$ cat src/rtl/por_reset_sequencer.sv
// Power-on reset sequencer: synchronizes and debounces porb/ext_resetb, then releases
// the core reset followed by the user-area reset, with soft user reset and sticky cause flags.
module por_reset_sequencer #(
   parameter int unsigned DEBOUNCE_CYCLES = 32'd4,
   parameter int unsigned CORE_DELAY      = 32'd8,
   parameter int unsigned USER_DELAY      = 32'd16,
   parameter int unsigned CNT_W           = 32'd16
) (
   input  logic       clk,
   input  logic       resetn,
   input  logic       porb,
   input  logic       ext_resetb,
   input  logic       soft_rst_req,
   input  logic       cause_clr,
   output logic       rstn_core,
   output logic       rstn_user,
   output logic       seq_done,
   output logic [2:0] state,
   output logic       cause_por,
   output logic       cause_ext
);

   typedef enum logic [2:0] {
      ST_RESET     = 3'd0,
      ST_DEBOUNCE  = 3'd1,
      ST_CORE_WAIT = 3'd2,
      ST_USER_WAIT = 3'd3,
      ST_RUN       = 3'd4
   } state_t;

   localparam logic [CNT_W-1:0] DEB_LAST  = CNT_W'(DEBOUNCE_CYCLES - 32'd1);
   localparam logic [CNT_W-1:0] CORE_LAST = CNT_W'(CORE_DELAY - 32'd1);
   localparam logic [CNT_W-1:0] USER_LAST = CNT_W'(USER_DELAY - 32'd1);
   localparam logic [CNT_W-1:0] CNT_ZERO  = '0;
   localparam logic [CNT_W-1:0] CNT_ONE   = CNT_W'(32'd1);

   logic [1:0]       porb_sync_q, porb_sync_d;
   logic [1:0]       ext_sync_q,  ext_sync_d;
   state_t           state_q,     state_d;
   logic [CNT_W-1:0] cnt_q,       cnt_d;
   logic             rstn_core_q, rstn_core_d;
   logic             rstn_user_q, rstn_user_d;
   logic             seq_done_q,  seq_done_d;
   logic             cause_por_q, cause_por_d;
   logic             cause_ext_q, cause_ext_d;
   logic             porb_s, ext_s, in_ok;

   assign porb_s = porb_sync_q[1];
   assign ext_s  = ext_sync_q[1];
   assign in_ok  = porb_s & ext_s;

   always_comb begin
      porb_sync_d = {porb_sync_q[0], porb};
      ext_sync_d  = {ext_sync_q[0], ext_resetb};

      // a set condition in the same cycle beats the clear
      if (!porb_s) begin
         cause_por_d = 1'b1;
      end else if (cause_clr) begin
         cause_por_d = 1'b0;
      end else begin
         cause_por_d = cause_por_q;
      end

      if (!ext_s) begin
         cause_ext_d = 1'b1;
      end else if (cause_clr) begin
         cause_ext_d = 1'b0;
      end else begin
         cause_ext_d = cause_ext_q;
      end
   end

   always_comb begin
      state_d     = state_q;
      cnt_d       = cnt_q;
      rstn_core_d = rstn_core_q;
      rstn_user_d = rstn_user_q;
      seq_done_d  = seq_done_q;

      if (!in_ok && (state_q != ST_RESET)) begin
         state_d     = ST_RESET;
         cnt_d       = CNT_ZERO;
         rstn_core_d = 1'b0;
         rstn_user_d = 1'b0;
         seq_done_d  = 1'b0;
      end else begin
         case (state_q)
            ST_RESET: begin
               cnt_d       = CNT_ZERO;
               rstn_core_d = 1'b0;
               rstn_user_d = 1'b0;
               seq_done_d  = 1'b0;
               if (in_ok) begin
                  state_d = ST_DEBOUNCE;
               end else begin
                  state_d = ST_RESET;
               end
            end
            ST_DEBOUNCE: begin
               if (cnt_q == DEB_LAST) begin
                  state_d = ST_CORE_WAIT;
                  cnt_d   = CNT_ZERO;
               end else begin
                  cnt_d = cnt_q + CNT_ONE;
               end
            end
            ST_CORE_WAIT: begin
               if (cnt_q == CORE_LAST) begin
                  state_d     = ST_USER_WAIT;
                  cnt_d       = CNT_ZERO;
                  rstn_core_d = 1'b1;
               end else begin
                  cnt_d = cnt_q + CNT_ONE;
               end
            end
            ST_USER_WAIT: begin
               if (cnt_q == USER_LAST) begin
                  state_d     = ST_RUN;
                  cnt_d       = CNT_ZERO;
                  rstn_user_d = 1'b1;
                  seq_done_d  = 1'b1;
               end else begin
                  cnt_d = cnt_q + CNT_ONE;
               end
            end
            ST_RUN: begin
               // soft request re-runs only the user stage; core stays released
               if (soft_rst_req) begin
                  state_d     = ST_USER_WAIT;
                  cnt_d       = CNT_ZERO;
                  rstn_user_d = 1'b0;
                  seq_done_d  = 1'b0;
               end else begin
                  state_d = ST_RUN;
               end
            end
            default: begin
               state_d     = ST_RESET;
               cnt_d       = CNT_ZERO;
               rstn_core_d = 1'b0;
               rstn_user_d = 1'b0;
               seq_done_d  = 1'b0;
            end
         endcase
      end
   end

   always_ff @(posedge clk) begin
      if (!resetn) begin
         porb_sync_q <= 2'b00;
         ext_sync_q  <= 2'b00;
         state_q     <= ST_RESET;
         cnt_q       <= CNT_ZERO;
         rstn_core_q <= 1'b0;
         rstn_user_q <= 1'b0;
         seq_done_q  <= 1'b0;
         cause_por_q <= 1'b1;
         cause_ext_q <= 1'b0;
      end else begin
         porb_sync_q <= porb_sync_d;
         ext_sync_q  <= ext_sync_d;
         state_q     <= state_d;
         cnt_q       <= cnt_d;
         rstn_core_q <= rstn_core_d;
         rstn_user_q <= rstn_user_d;
         seq_done_q  <= seq_done_d;
         cause_por_q <= cause_por_d;
         cause_ext_q <= cause_ext_d;
      end
   end

   assign rstn_core = rstn_core_q;
   assign rstn_user = rstn_user_q;
   assign seq_done  = seq_done_q;
   assign state     = state_q;
   assign cause_por = cause_por_q;
   assign cause_ext = cause_ext_q;

endmodule

$ cat config.mk
export PLATFORM = ihp-sg13g2
export DESIGN_NAME = por_reset_sequencer
export DESIGN_NICKNAME = d
export VERILOG_FILES = /design/src/rtl/por_reset_sequencer.sv
export SDC_FILE = /design/constraint.sdc
export NUM_CORES = 1
export LEC_CHECK = 0
export ABC_AREA = 1
export BUFFER_PORTS_ARGS = -buffer_cell sg13g2_buf_2
export CAP_MARGIN = 20
export CELL_PAD_IN_SITES_DETAIL_PLACEMENT = 1
export CELL_PAD_IN_SITES_GLOBAL_PLACEMENT = 1
export CORE_ASPECT_RATIO = 1.2
export CORE_MARGIN = 24
export CORE_UTILIZATION = 29
export CTS_BUF_LIST = sg13g2_buf_4 sg13g2_buf_8
export DETAILED_ROUTE_END_ITERATION = 8
export PLACE_DENSITY_LB_ADDON = 0.25
export SYNTH_ARGS = -nofsm -noshare
export SYNTH_HDL_FRONTEND = slang
export SYNTH_SLANG_ARGS = --single-unit
$ cat constraint.sdc
create_clock -name clk -period 1.35 [get_ports clk]
set_clock_uncertainty 0.15 [all_clocks]
set_input_delay 0 -clock clk [delete_from_list [all_inputs] [get_ports clk]]
set_output_delay 0 -clock clk [all_outputs]
set_load 0.1 [all_outputs]
* Yosys cells after proc, flatten, opt, wreduce, memory -nomap -nowiden *
Index checks and enable logic that the tools add are counted.

cells by class
  add/sub/neg operators = 1
  eq/ne operators = 12
  multiplexer cells = 18
  bitwise gates (word level) = 4
  reduce and logical (&&, ||, !) cells = 11

operators by type and width
  operator                 number
  $mux W16                 4
  $pmux W16 S4             1
  $add A16 B1 Y16 const B  1
  $eq A16 B2 Y1 const B    1
  $eq A16 B3 Y1 const B    1
  $eq A16 B4 Y1 const B    1
  $pmux W3 S5              1
  $mux W3                  4
  $ne A2 B2 Y1 const B     5
  $eq A3 B2 Y1 const B     2
  $mux W1                  6
  $reduce_and A3 Y1        2
  $reduce_and A2 Y1        2
  $reduce_or A2 Y1         2
  $eq A3 B1 Y1 const B     1
  $eq A3 B3 Y1 const B     1
  $logic_not A3 Y1         1
  $not A1 Y1               3
  $pmux W1 S3              1
  $reduce_bool A3 Y1       1
  $reduce_or A3 Y1         1
  $pmux W1 S2              1
  $and A1 B1 Y1            1
  $logic_and A1 B1 Y1      1
  $logic_not A1 Y1         1

word-level totals
  flip-flop bits (word level) = 27
  output and inout bits = 8

* Depth between registers and ports, before layout *
Gate-level depths: netlist of the first run.

  word-level depth = 4
  mapped depth = 10
  gate-level depth less buffers = 10

* Least setup slack after synthesis of the first run *
OpenSTA, ideal clock, no wires.

  path kind = flip-flop to flip-flop
  start = register state_q[0] (netlist: state[0])
  end = register cnt_q[9]
  library setup time = 131 ps
  arrival = 1242 ps
  setup slack = -173 ps
  cell stages (with the launch flop) = 11
  buffers on the path = 0
  path through = dfrbpq_1 > nor2_1 > nand2_1 > nor2_1 > nor2_2 > nand2_1 > nor2b_2 > nand2_1 > nor2b_1 > nor2_1 > nor3_1

between the ends
  longest elaborated chain between the ends = 3
  elaborated cells between the ends (all ways) = 9
  classes of those cells = eq/ne (5); mux (1); reduce/logical (3)

ends and longest elaborated chain
  item                                                                  RTL line  text
  start, declared                                                       39        state_t state_q, state_d;
  start signal, assigned                                                163       state_q <= state_d;
  parallel branches: the longest is 3 deep, another holds $pmux W16 S4  n/a
  end signal, assigned                                                  164       cnt_q <= cnt_d;
  end, declared                                                         40        logic [CNT_W-1:0] cnt_q, cnt_d;

Several ways; the timed one is not identified.
A chain may end at the register's enable or synchronous reset.

* Final worst setup path of the first run *
  start = register cnt_q[3]
  end = register cnt_q[15]

between the ends
  longest elaborated chain between the ends = 3
  elaborated cells between the ends (all ways) = 8
  classes of those cells = add/sub (1); eq/ne (3); mux (4)

ends and longest elaborated chain
  item                                           RTL line       text
  $add A16 B1 Y16, or another cell as far along  105, 114, 124
  $mux W16 (on tied branches)                    118, 101, 109
  $pmux W16 S4 (*)                               88             case (state_q)

Mark *: on every way between the ends. The rest lies on a longest branch, timed or not.

==> flow_summary.toml, run 1 <==
[worst_setup_path]
cpPeakStageDelay_ps = 220
worst_path_most_repeated_cell = "nor3_2"
required_ps = 1290
crit_slowest_cell = "dfrbpq_1"
path_max_fanout = 4
cp_num_buf_inv = 1
worstPathArrival_ps = 1260
crit_path_cell_trace = "inv_1 > nor3_2 > nand4_1 > nor3_2 > nand3_1 > nand2_1 > nand2_2 > nor2b_2"
end_kind = "register"
r2r_slack_ps = 30
start_kind = "register"
crit_family = "simple AND/OR/NAND/NOR gates"
worstSetupPathType = "reg2reg"

[timing]
worst_pin_slew_ps = 216
slew_headroom_pct = 91.4
max_freq_mhz = 756
finalSetupViolations = 0
slew_viol_final = 0
drv_fanout = 0
min_period_ps = 1320
period_share_pct = 97.9
rsz0062_at_grt = "yes"
timing_hold_violations_final = 0
layout_setup_ws_ps = 28.1

[synth]
yosys.cell_types.count = 24
synth_top_area_share_pct = 51.9
ys_seq_area_share_pct = 51.9
synth_area_sq_mm = 0.00255
yosysWarnings = 1
synth_area_leaders = "dfrbpq_1 (52%), nor2_1 (10%), nand2_1 (8.0%)"
syn_inst = 180
ys_seq_elements = 27
yosysTopAreaCell = "dfrbpq_1"
syn_avg_cell_area_sq_um = 14.2
synth_flop_cell = "dfrbpq_1"

[power]
power_frac_comb_pct = 32.7
p_clk_share_pct = 14.6
seqPwrFrac_pct = 52.7
p_switching_w = 0.000726
p_int_w = 0.00153
power_density_mw_per_mm2 = 666
ir_drop_mv = 3.82
p_leak_nw = 300
swShare_pct = 32.2

[layout]
fill_cells = 625
final_util_pct = 40.3
drive_above_1_share_pct = 25.4
antenna_cells = 0
final_cell_mix = "nor2_1 (30), tiehi (27), inv_1 (26), nand2_1 (21), buf_1 (21)"
final_common_cell = "nor2_1"
final_nets = 265
synthToLayoutAreaGrowth_pct = 33.0

[cts]
insertion_delay_ps = 200
numClockSinks = 27
cts.clk_slew.worst_paths_ps = 60
numCtsBuffers = 5
clockBufferDepth = 2
clockRootBuffer = "buf_4"
cts_tree = "done"
htreeDepth = 2

[floorplanning]
die_area_sq_mm = 0.0201
dieWidth_um = 134
boundaryPins = 14
start_util_pct = 30.3
core_area_sq_mm = 0.00840
core.rowCount = 26
nWellTaps = 0
dieHeight_um = 151

[routing]
vias_per_cell = 4.85
postRouteAntennaNets = 0
finalWirelength_um = 5070
wl_per_cell_um = 19.5
drcViolationCount = 0
drt-initial-drc-count = 45
num_vias = 1262
drt_first_pass_iters = 4

[global_route]
grt_pass1_wl_um = 8260
grt_max_degree = 9
grt_pass1_vias = 1393
antenna_found_initial = 0
gr-usage-all-layers_pct = 3.68
overflow = 0

[place]
io_buffers = 13
pre_cts_ws_ps = -5.63
dp_hpwl_um = 3890
gp_congestion = 0.466

[run]
cap_violations = 0

[min_path]
hold_class = "reg2reg"

[outcome]
status = "finished, final reports clean"
==> cells by family after synthesis <==
| group | Yosys count | synth area share [%] |
|---|---|---|
| buf+inv | 29 | 6.48 |
| other cells | 1 | 0.285 |
| simple gates | 101 | 33.0 |
| compound gates | 22 | 8.33 |
| flops | 27 | 51.9 |
==> cells in the mapped netlist (all sizes together) (3+ instances only) <==
library cell and n:
nor2b 6, nor2 37, dfrbpq 27, a21oi 10
nor3 10, o21ai 8, nand2 28, a22oi 4
nor4 3, inv 27, nand3 10
==> cell type report <==
cell class / instances / area (sq um) / area share, %
clock inverter: 3 / 16.3 / 0.482
multi-input combinational: 123 / 1160 / 34.1
sequential: 27 / 1340 / 39.5
timing repair buffer: 48 / 454 / 13.4
clock buffer: 5 / 72.6 / 2.14
inverter: 27 / 154 / 4.55
tie: 27 / 196 / 5.78
==> sequential cells by signal, indices dropped and copies added (netlist names) <==
register	count
cnt_q	16
state	3
ext_sync_q	2
porb_sync_q	2
cause_ext	1
cause_por	1
rstn_core	1
seq_done	1
==> power by group through the flow <==
stage,logic [W],clock network (W),registers (W)
finish,0.000737,0.000330,0.00119
CTS,0.000688,0.000348,0.00118
global route,0.000817,0.000384,0.00119
global placement,0.000667,0,0.00120
detailed placement,0.000670,0,0.00120
floorplan,0.000330,0,0.00133
==> per-stage QoR <==
stage | std cells | power, W | TNS (ps) | area [sq um] | hold slack, ps
CTS | 254 | 0.00222 | 0 | 3250 | 114
floorplan | 206 | 0.00166 | 0 | 2740 | -70.6
global route | 260 | 0.00239 | -404 | 3390 | 123
detailed placement | 239 | 0.00187 | -5.63 | 3010 | 2.32
finish | 260 | 0.00226 | 0 | 3390 | 113
global placement | 239 | 0.00187 | -0.637 | 3010 | -2.62
==> worst register-to-register path, stage by stage, from the launching register on <==
cell and delay (ps):
dfrbpq_1 220, inv_1 100, nor3_2 120, nand4_1 170, nor3_2 200, nand3_1 110
nand2_1 60, nand2_2 50, nor2b_2 40
==> per-layer routing <==
layer | routed length [um] | global-route usage [%] | vias up
Metal1 | - | - | 727
Metal2 | 3010 | 9.65 | 531
Metal3 | 2030 | 5.59 | 4
Metal4 | 30 | 0 | 0
Metal5 | 0 | 0 | -
==> path summary, 6_finish.rpt <==
path                       startpoint                       end  depth (start not counted)
max             cnt_q[3]$_SDFFE_PP0P_    cnt_q[15]$_SDFFE_PP0P_                          8
min          ext_sync_q[0]$_SDFF_PN0_  ext_sync_q[1]$_SDFF_PN0_                          2
max reg2reg     cnt_q[3]$_SDFFE_PP0P_    cnt_q[15]$_SDFFE_PP0P_                          8
min reg2reg  ext_sync_q[0]$_SDFF_PN0_  ext_sync_q[1]$_SDFF_PN0_                          2
==> what timing repair did <==
| item | in CTS | in global routing |
|---|---|---|
| gates resized for setup | 3 | 32 |
| setup buffers | 0 | 6 |
| pin swaps | 1 | 10 |
| endpoints found under the setup margin | 3 | 18 |
| hold endpoints to repair | 8 | 0 |
| hold buffers | 7 | 0 |
No activity file was read; power rests on OpenSTA's default activity.
==> inputs of run 2 (changes only) <==
Settings changed: CORE_UTILIZATION 29 to 42.
==> run 2 against run 1 <==
Net effect: power decreased by 0.61%; highest routed layer unchanged; cell count fell by 0.38%; fmax down 1.7%; clock-buffer cell count did not move; non-clock buffer count is 1 lower; wire length is 14% higher; global-route usage grew 1.3 points; critical path depth up 1; design area is 0.21% higher; setup slack lost 23 ps; via count up 13%.
==> flow_summary.toml, run 2 (synthesized netlist as in run 1, its figures left out) <==
[layout]
final_common_cell = "nor2_1"
synthToLayoutAreaGrowth_pct = 33.3
antenna_cells = 0
final_cell_mix = "nor2_1 (29), inv_1 (27), tiehi (27), nand2_1 (24), buf_1 (21)"
top_register = "cnt_q"
drive_above_1_share_pct = 25.1
fill_cells = 415
largest_register_ffs = 16
final_cells = 259
final_nets = 264

[power]
power_density_mw_per_mm2 = 661
ir_drop_mv = 8.48
power_frac_comb_pct = 32.2
p_int_w = 0.00152
p_clk_share_pct = 14.8
p_leak_nw = 124
seqPwrFrac_pct = 53.0
p_switching_w = 0.000720
swShare_pct = 32.1
power_w = 0.00224

[min_path]
hold_class = "reg2reg"

[run]
cap_violations = 0

[worst_setup_path]
crit_start = "cnt_q[2]$_SDFFE_PP0P_"
path_max_fanout = 4
rr_worst_depth = 9
worstPathArrival_ps = 1280
r2r_slack_ps = 5
r2r_start = "cnt_q[2]$_SDFFE_PP0P_"
worstSetupPathType = "reg2reg"
end_kind = "register"
required_ps = 1290
reg2reg_to = "cnt_q[15]$_SDFFE_PP0P_"
endpoint = "cnt_q[15]$_SDFFE_PP0P_"
start_kind = "register"

[timing]
drv_fanout = 0
rsz0062_at_grt = "yes"
timing_hold_violations_final = 0
period_share_pct = 99.6
slew_viol_final = 0
max_freq_mhz = 743
slew_headroom_pct = 91.3
worst_pin_slew_ps = 218
min_period_ps = 1350
finalSetupViolations = 0

[place]
gp_congestion = 0.465
io_buffers = 13
dp_hpwl_um = 4110
placed_cells = 235

[global_route]
antenna_found_initial = 0
busiest_layer = "Metal2"
overflow = 0
grt_util_metal4_pct = 0.148
grt_pass1_vias = 1445
grt_pass1_wl_um = 8950
metal2_usage_pct = 14.3
grt_max_degree = 9
use_metal3_pct = 6.56
gr-usage-all-layers_pct = 5.02

[floorplanning]
core.rowCount = 21
start_util_pct = 45.2
dieHeight_um = 133
boundaryPins = 14
nWellTaps = 0
dieWidth_um = 119
core_area_sq_mm = 0.00564
die_area_sq_mm = 0.0159

[cts]
clockBufferDepth = 2
cts_tree = "done"
htreeDepth = 2
numCtsBuffers = 5
numClockSinks = 27
cts.clk_slew.worst_paths_ps = 60
clockRootBuffer = "buf_4"
insertion_delay_ps = 200

[routing]
drt_first_pass_iters = 4
wl_per_cell_um = 22.2
finalWirelength_um = 5760
vias_per_cell = 5.52
postRouteAntennaNets = 0
drcViolationCount = 0
drt-initial-drc-count = 113
num_vias = 1430

[outcome]
status = "finished, final reports clean"
-- run 2: changes by cell type in the layout (fill, tap and decap cells not counted), moves of 2 or more --
cell / before / now
a21oi_1: 6 / 9
a21oi_2: 4 / 1
nor3_2: 2 / 5
dfrbpq_1: 18 / 15
dfrbpq_2: 9 / 12
nor3_1: 8 / 5
buf_2: 19 / 17
nand2_1: 21 / 24
nand2_2: 7 / 4
-- run 2: per-layer routing --
metal / wire length (um) / share of wire [%]
Metal5: 0 / 0
Metal4: 312 / 5.4
Metal3: 2060 / 36
Metal2: 3380 / 59
-- run 2: worst min-delay path by stage --
| stage | depth (start not counted) | slack [ps] | to | startpoint |
|---|---|---|---|---|
| 2_1_floorplan | 2 | -70 | ext_sync_q[0]$_SDFF_PN0_ | resetn |
| 3_3_place_gp | 3 | -3 | ext_sync_q[0]$_SDFF_PN0_ | ext_resetb |
| 3_5_place_dp | 3 | 2 | ext_sync_q[0]$_SDFF_PN0_ | ext_resetb |
| 4_1_cts | 2 | 110 | ext_sync_q[1]$_SDFF_PN0_ | ext_sync_q[0]$_SDFF_PN0_ |
| 5_1_grt | 2 | 140 | ext_sync_q[1]$_SDFF_PN0_ | ext_sync_q[0]$_SDFF_PN0_ |
| 6_report | 2 | 110 | ext_sync_q[1]$_SDFF_PN0_ | ext_sync_q[0]$_SDFF_PN0_ |
-- run 2: power groups by stage --
stage | registers (W) | logic (W) | clock network (W)
5_1_grt | 0.00119 | 0.000793 | 0.000381
2_1_floorplan | 0.00133 | 0.000330 | 0
4_1_cts | 0.00118 | 0.000681 | 0.000343
6_report | 0.00119 | 0.000722 | 0.000331
3_5_place_dp | 0.00120 | 0.000661 | 0
3_3_place_gp | 0.00120 | 0.000648 | 0
-- run 2: area by class of cell --
cell class	instances	area [sq um]	share of cell area [%]
tie cells	27	196	5.77
flip-flops and latches	27	1340	39.6
clock buffers	5	72.6	2.14
multi-input cells	123	1150	34.0
inverters	27	152	4.49
repair buffers	47	459	13.5
clock inverters	3	16.3	0.481
-- run 2: critical path: stages (launching register included) --
cell and delay [ps]:
dfrbpq_2 200, nand3_1 80, buf_4 100, nor3_2 80, nand4_1 190, nor3_2 170, nand3_1 110, nand2_1 60
nand2_2 50, nor2b_2 50
-- run 2: timing repair --
item,4_1_cts,5_1_grt
endpoints found under the hold margin,8,0
setup endpoints to repair,6,20
gates resized for setup,6,28
pin swaps,1,8
hold buffers,7,0
setup buffers,2,7
-- run 2: stage by stage --
stage	hold WS [ps]	instance area, sq um	worst slack (ps)	setup TNS [ps]	util [%]
2_1_floorplan	-70.6	2740	16.8	0	-
3_3_place_gp	-3.00	3000	45.0	0	53.2
3_5_place_dp	1.51	3000	-18.2	-33.0	53.2
4_1_cts	115	3250	3.54	0	57.7
5_1_grt	142	3390	-70.8	-526	60.2
6_report	114	3390	4.90	0	60.2
==> inputs of run 3 (changes only) <==
Settings changed: RECOVER_POWER set to 25.
==> run 3 against run 2 <==
Net effect: clock power is essentially flat; critical path depth is the same; sequential cell count is the same; wire length is essentially flat; fmax is essentially flat; critical path type unchanged; largest cell class unchanged; largest power group unchanged.
==> flow_summary.toml, run 3 (synthesized netlist as in run 1, its figures left out) <==
[cts]
cts.clk_slew.worst_paths_ps = 60
numCtsBuffers = 5
cts_tree = "done"
clockRootBuffer = "buf_4"
htreeDepth = 2
clockBufferDepth = 2
numClockSinks = 27
insertion_delay_ps = 200

[power]
p_leak_nw = 124
ir_drop_mv = 8.48
p_clk_share_pct = 14.8
p_int_w = 0.00152
power_density_mw_per_mm2 = 661
power_frac_comb_pct = 32.2
p_switching_w = 0.000720
swShare_pct = 32.1
power_w = 0.00224
seqPwrFrac_pct = 53.1

[routing]
num_vias = 1430
postRouteAntennaNets = 0
drt-initial-drc-count = 113
drt_first_pass_iters = 4
vias_per_cell = 5.52
finalWirelength_um = 5750
wl_per_cell_um = 22.2
drcViolationCount = 0

[worst_setup_path]
path_max_fanout = 4
reg2reg_to = "cnt_q[15]$_SDFFE_PP0P_"
worstPathArrival_ps = 1280
start_kind = "register"
required_ps = 1290
r2r_slack_ps = 5
r2r_start = "cnt_q[2]$_SDFFE_PP0P_"
end_kind = "register"
worstSetupPathType = "reg2reg"
rr_worst_depth = 9

[layout]
final_nets = 264
synthToLayoutAreaGrowth_pct = 33.2
final_common_cell = "nor2_1"
final_util_pct = 60.2
largest_register_ffs = 16
drive_above_1_share_pct = 24.7
antenna_cells = 0
top_register = "cnt_q"
final_cell_mix = "nor2_1 (29), inv_1 (27), tiehi (27), nand2_1 (24), buf_1 (22)"

[floorplanning]
boundaryPins = 14
start_util_pct = 45.2
dieHeight_um = 133
dieWidth_um = 119
die_area_sq_mm = 0.0159
core_area_sq_mm = 0.00564
nWellTaps = 0
core.rowCount = 21

[timing]
finalSetupViolations = 0
timing_hold_violations_final = 0
slew_headroom_pct = 83.2
min_period_ps = 1350
drv_fanout = 0
layout_setup_ws_ps = 4.97
slew_viol_final = 0
rsz0062_at_grt = "yes"
worst_pin_slew_ps = 422
max_freq_mhz = 743
period_share_pct = 99.6
holdWs_ps = 114
tns_ps = 0

[place]
pre_cts_ws_ps = -18.2
io_buffers = 13
dp_hpwl_um = 4110
gp_congestion = 0.465

[min_path]
min_to = "ext_sync_q[1]$_SDFF_PN0_"
hold_class = "reg2reg"
hold_path_startpoint = "ext_sync_q[0]$_SDFF_PN0_"
holdPathStages = 2

[global_route]
overflow = 0
gr-usage-all-layers_pct = 5.02
grt_pass1_vias = 1445
grt_max_degree = 9
antenna_found_initial = 0
grt_pass1_wl_um = 8950

[run]
cap_violations = 0

[outcome]
status = "finished, final reports clean"
-- run 3: timing repair --
item | in CTS | in global routing
resized for setup | 6 | 28
endpoints found under the setup margin | 6 | 20
setup buffers | 2 | 7
endpoints found under the hold margin | 8 | 0
hold buffers | 7 | 0
pin swaps | 1 | 8
-- run 3: worst max-delay path by stage --
stage / to / startpoint
floorplan: cnt_q[15]$_SDFFE_PP0P_ / state[0]$_SDFFE_PP0P_
global placement: state[2]$_SDFFE_PP0P_ / cnt_q[12]$_SDFFE_PP0P_
detailed placement: state[2]$_SDFFE_PP0P_ / cnt_q[4]$_SDFFE_PP0P_
CTS: cnt_q[15]$_SDFFE_PP0P_ / cnt_q[2]$_SDFFE_PP0P_
global route: cnt_q[9]$_SDFFE_PP0P_ / cnt_q[2]$_SDFFE_PP0P_
finish: cnt_q[15]$_SDFFE_PP0P_ / cnt_q[2]$_SDFFE_PP0P_
-- run 3: per-stage QoR --
| step | cell area, sq um | std cells |
|---|---|---|
| 5_1_grt | 3390 | 259 |
| 4_1_cts | 3250 | 252 |
| 3_3_place_gp | 3000 | 235 |
| 3_5_place_dp | 3000 | 235 |
| 2_1_floorplan | 2740 | 206 |
| 6_report | 3390 | 259 |
-- run 3: worst max-delay path, stage by stage, from the launching register on --
cell      delay, ps
dfrbpq_2        200
nand3_1          80
buf_4           100
nor3_2           80
nand4_1         190
nor3_2          170
nand3_1         110
nand2_1          60
nand2_2          50
nor2b_2          50
-- run 3: power groups by stage --
stage / combinational, W / clock (W) / sequential [W]
CTS: 0.000681 / 0.000343 / 0.00118
global route: 0.000792 / 0.000381 / 0.00119
finish: 0.000722 / 0.000331 / 0.00119
floorplan: 0.000330 / 0 / 0.00133
detailed placement: 0.000661 / 0 / 0.00120
global placement: 0.000648 / 0 / 0.00120
-- run 3: layout make-up --
cell class	count	area, sq um
fill	416	2250
clock inverter	3	16.3
inverter	27	152
multi-input combinational	123	1150
tie	27	196
sequential	27	1340
timing repair buffer	47	457
clock buffer	5	72.6
-- run 3: routing by layer --
layer / GRT usage (%) / routed length, um / vias to the layer above / part of all wire [%]
Metal1: - / - / 732 / -
Metal2: 14.3 / 3390 / 657 / 59
Metal3: 6.56 / 2060 / 41 / 36
Metal4: 0.148 / 306 / 0 / 5.3
Metal5: 0 / 0 / - / 0
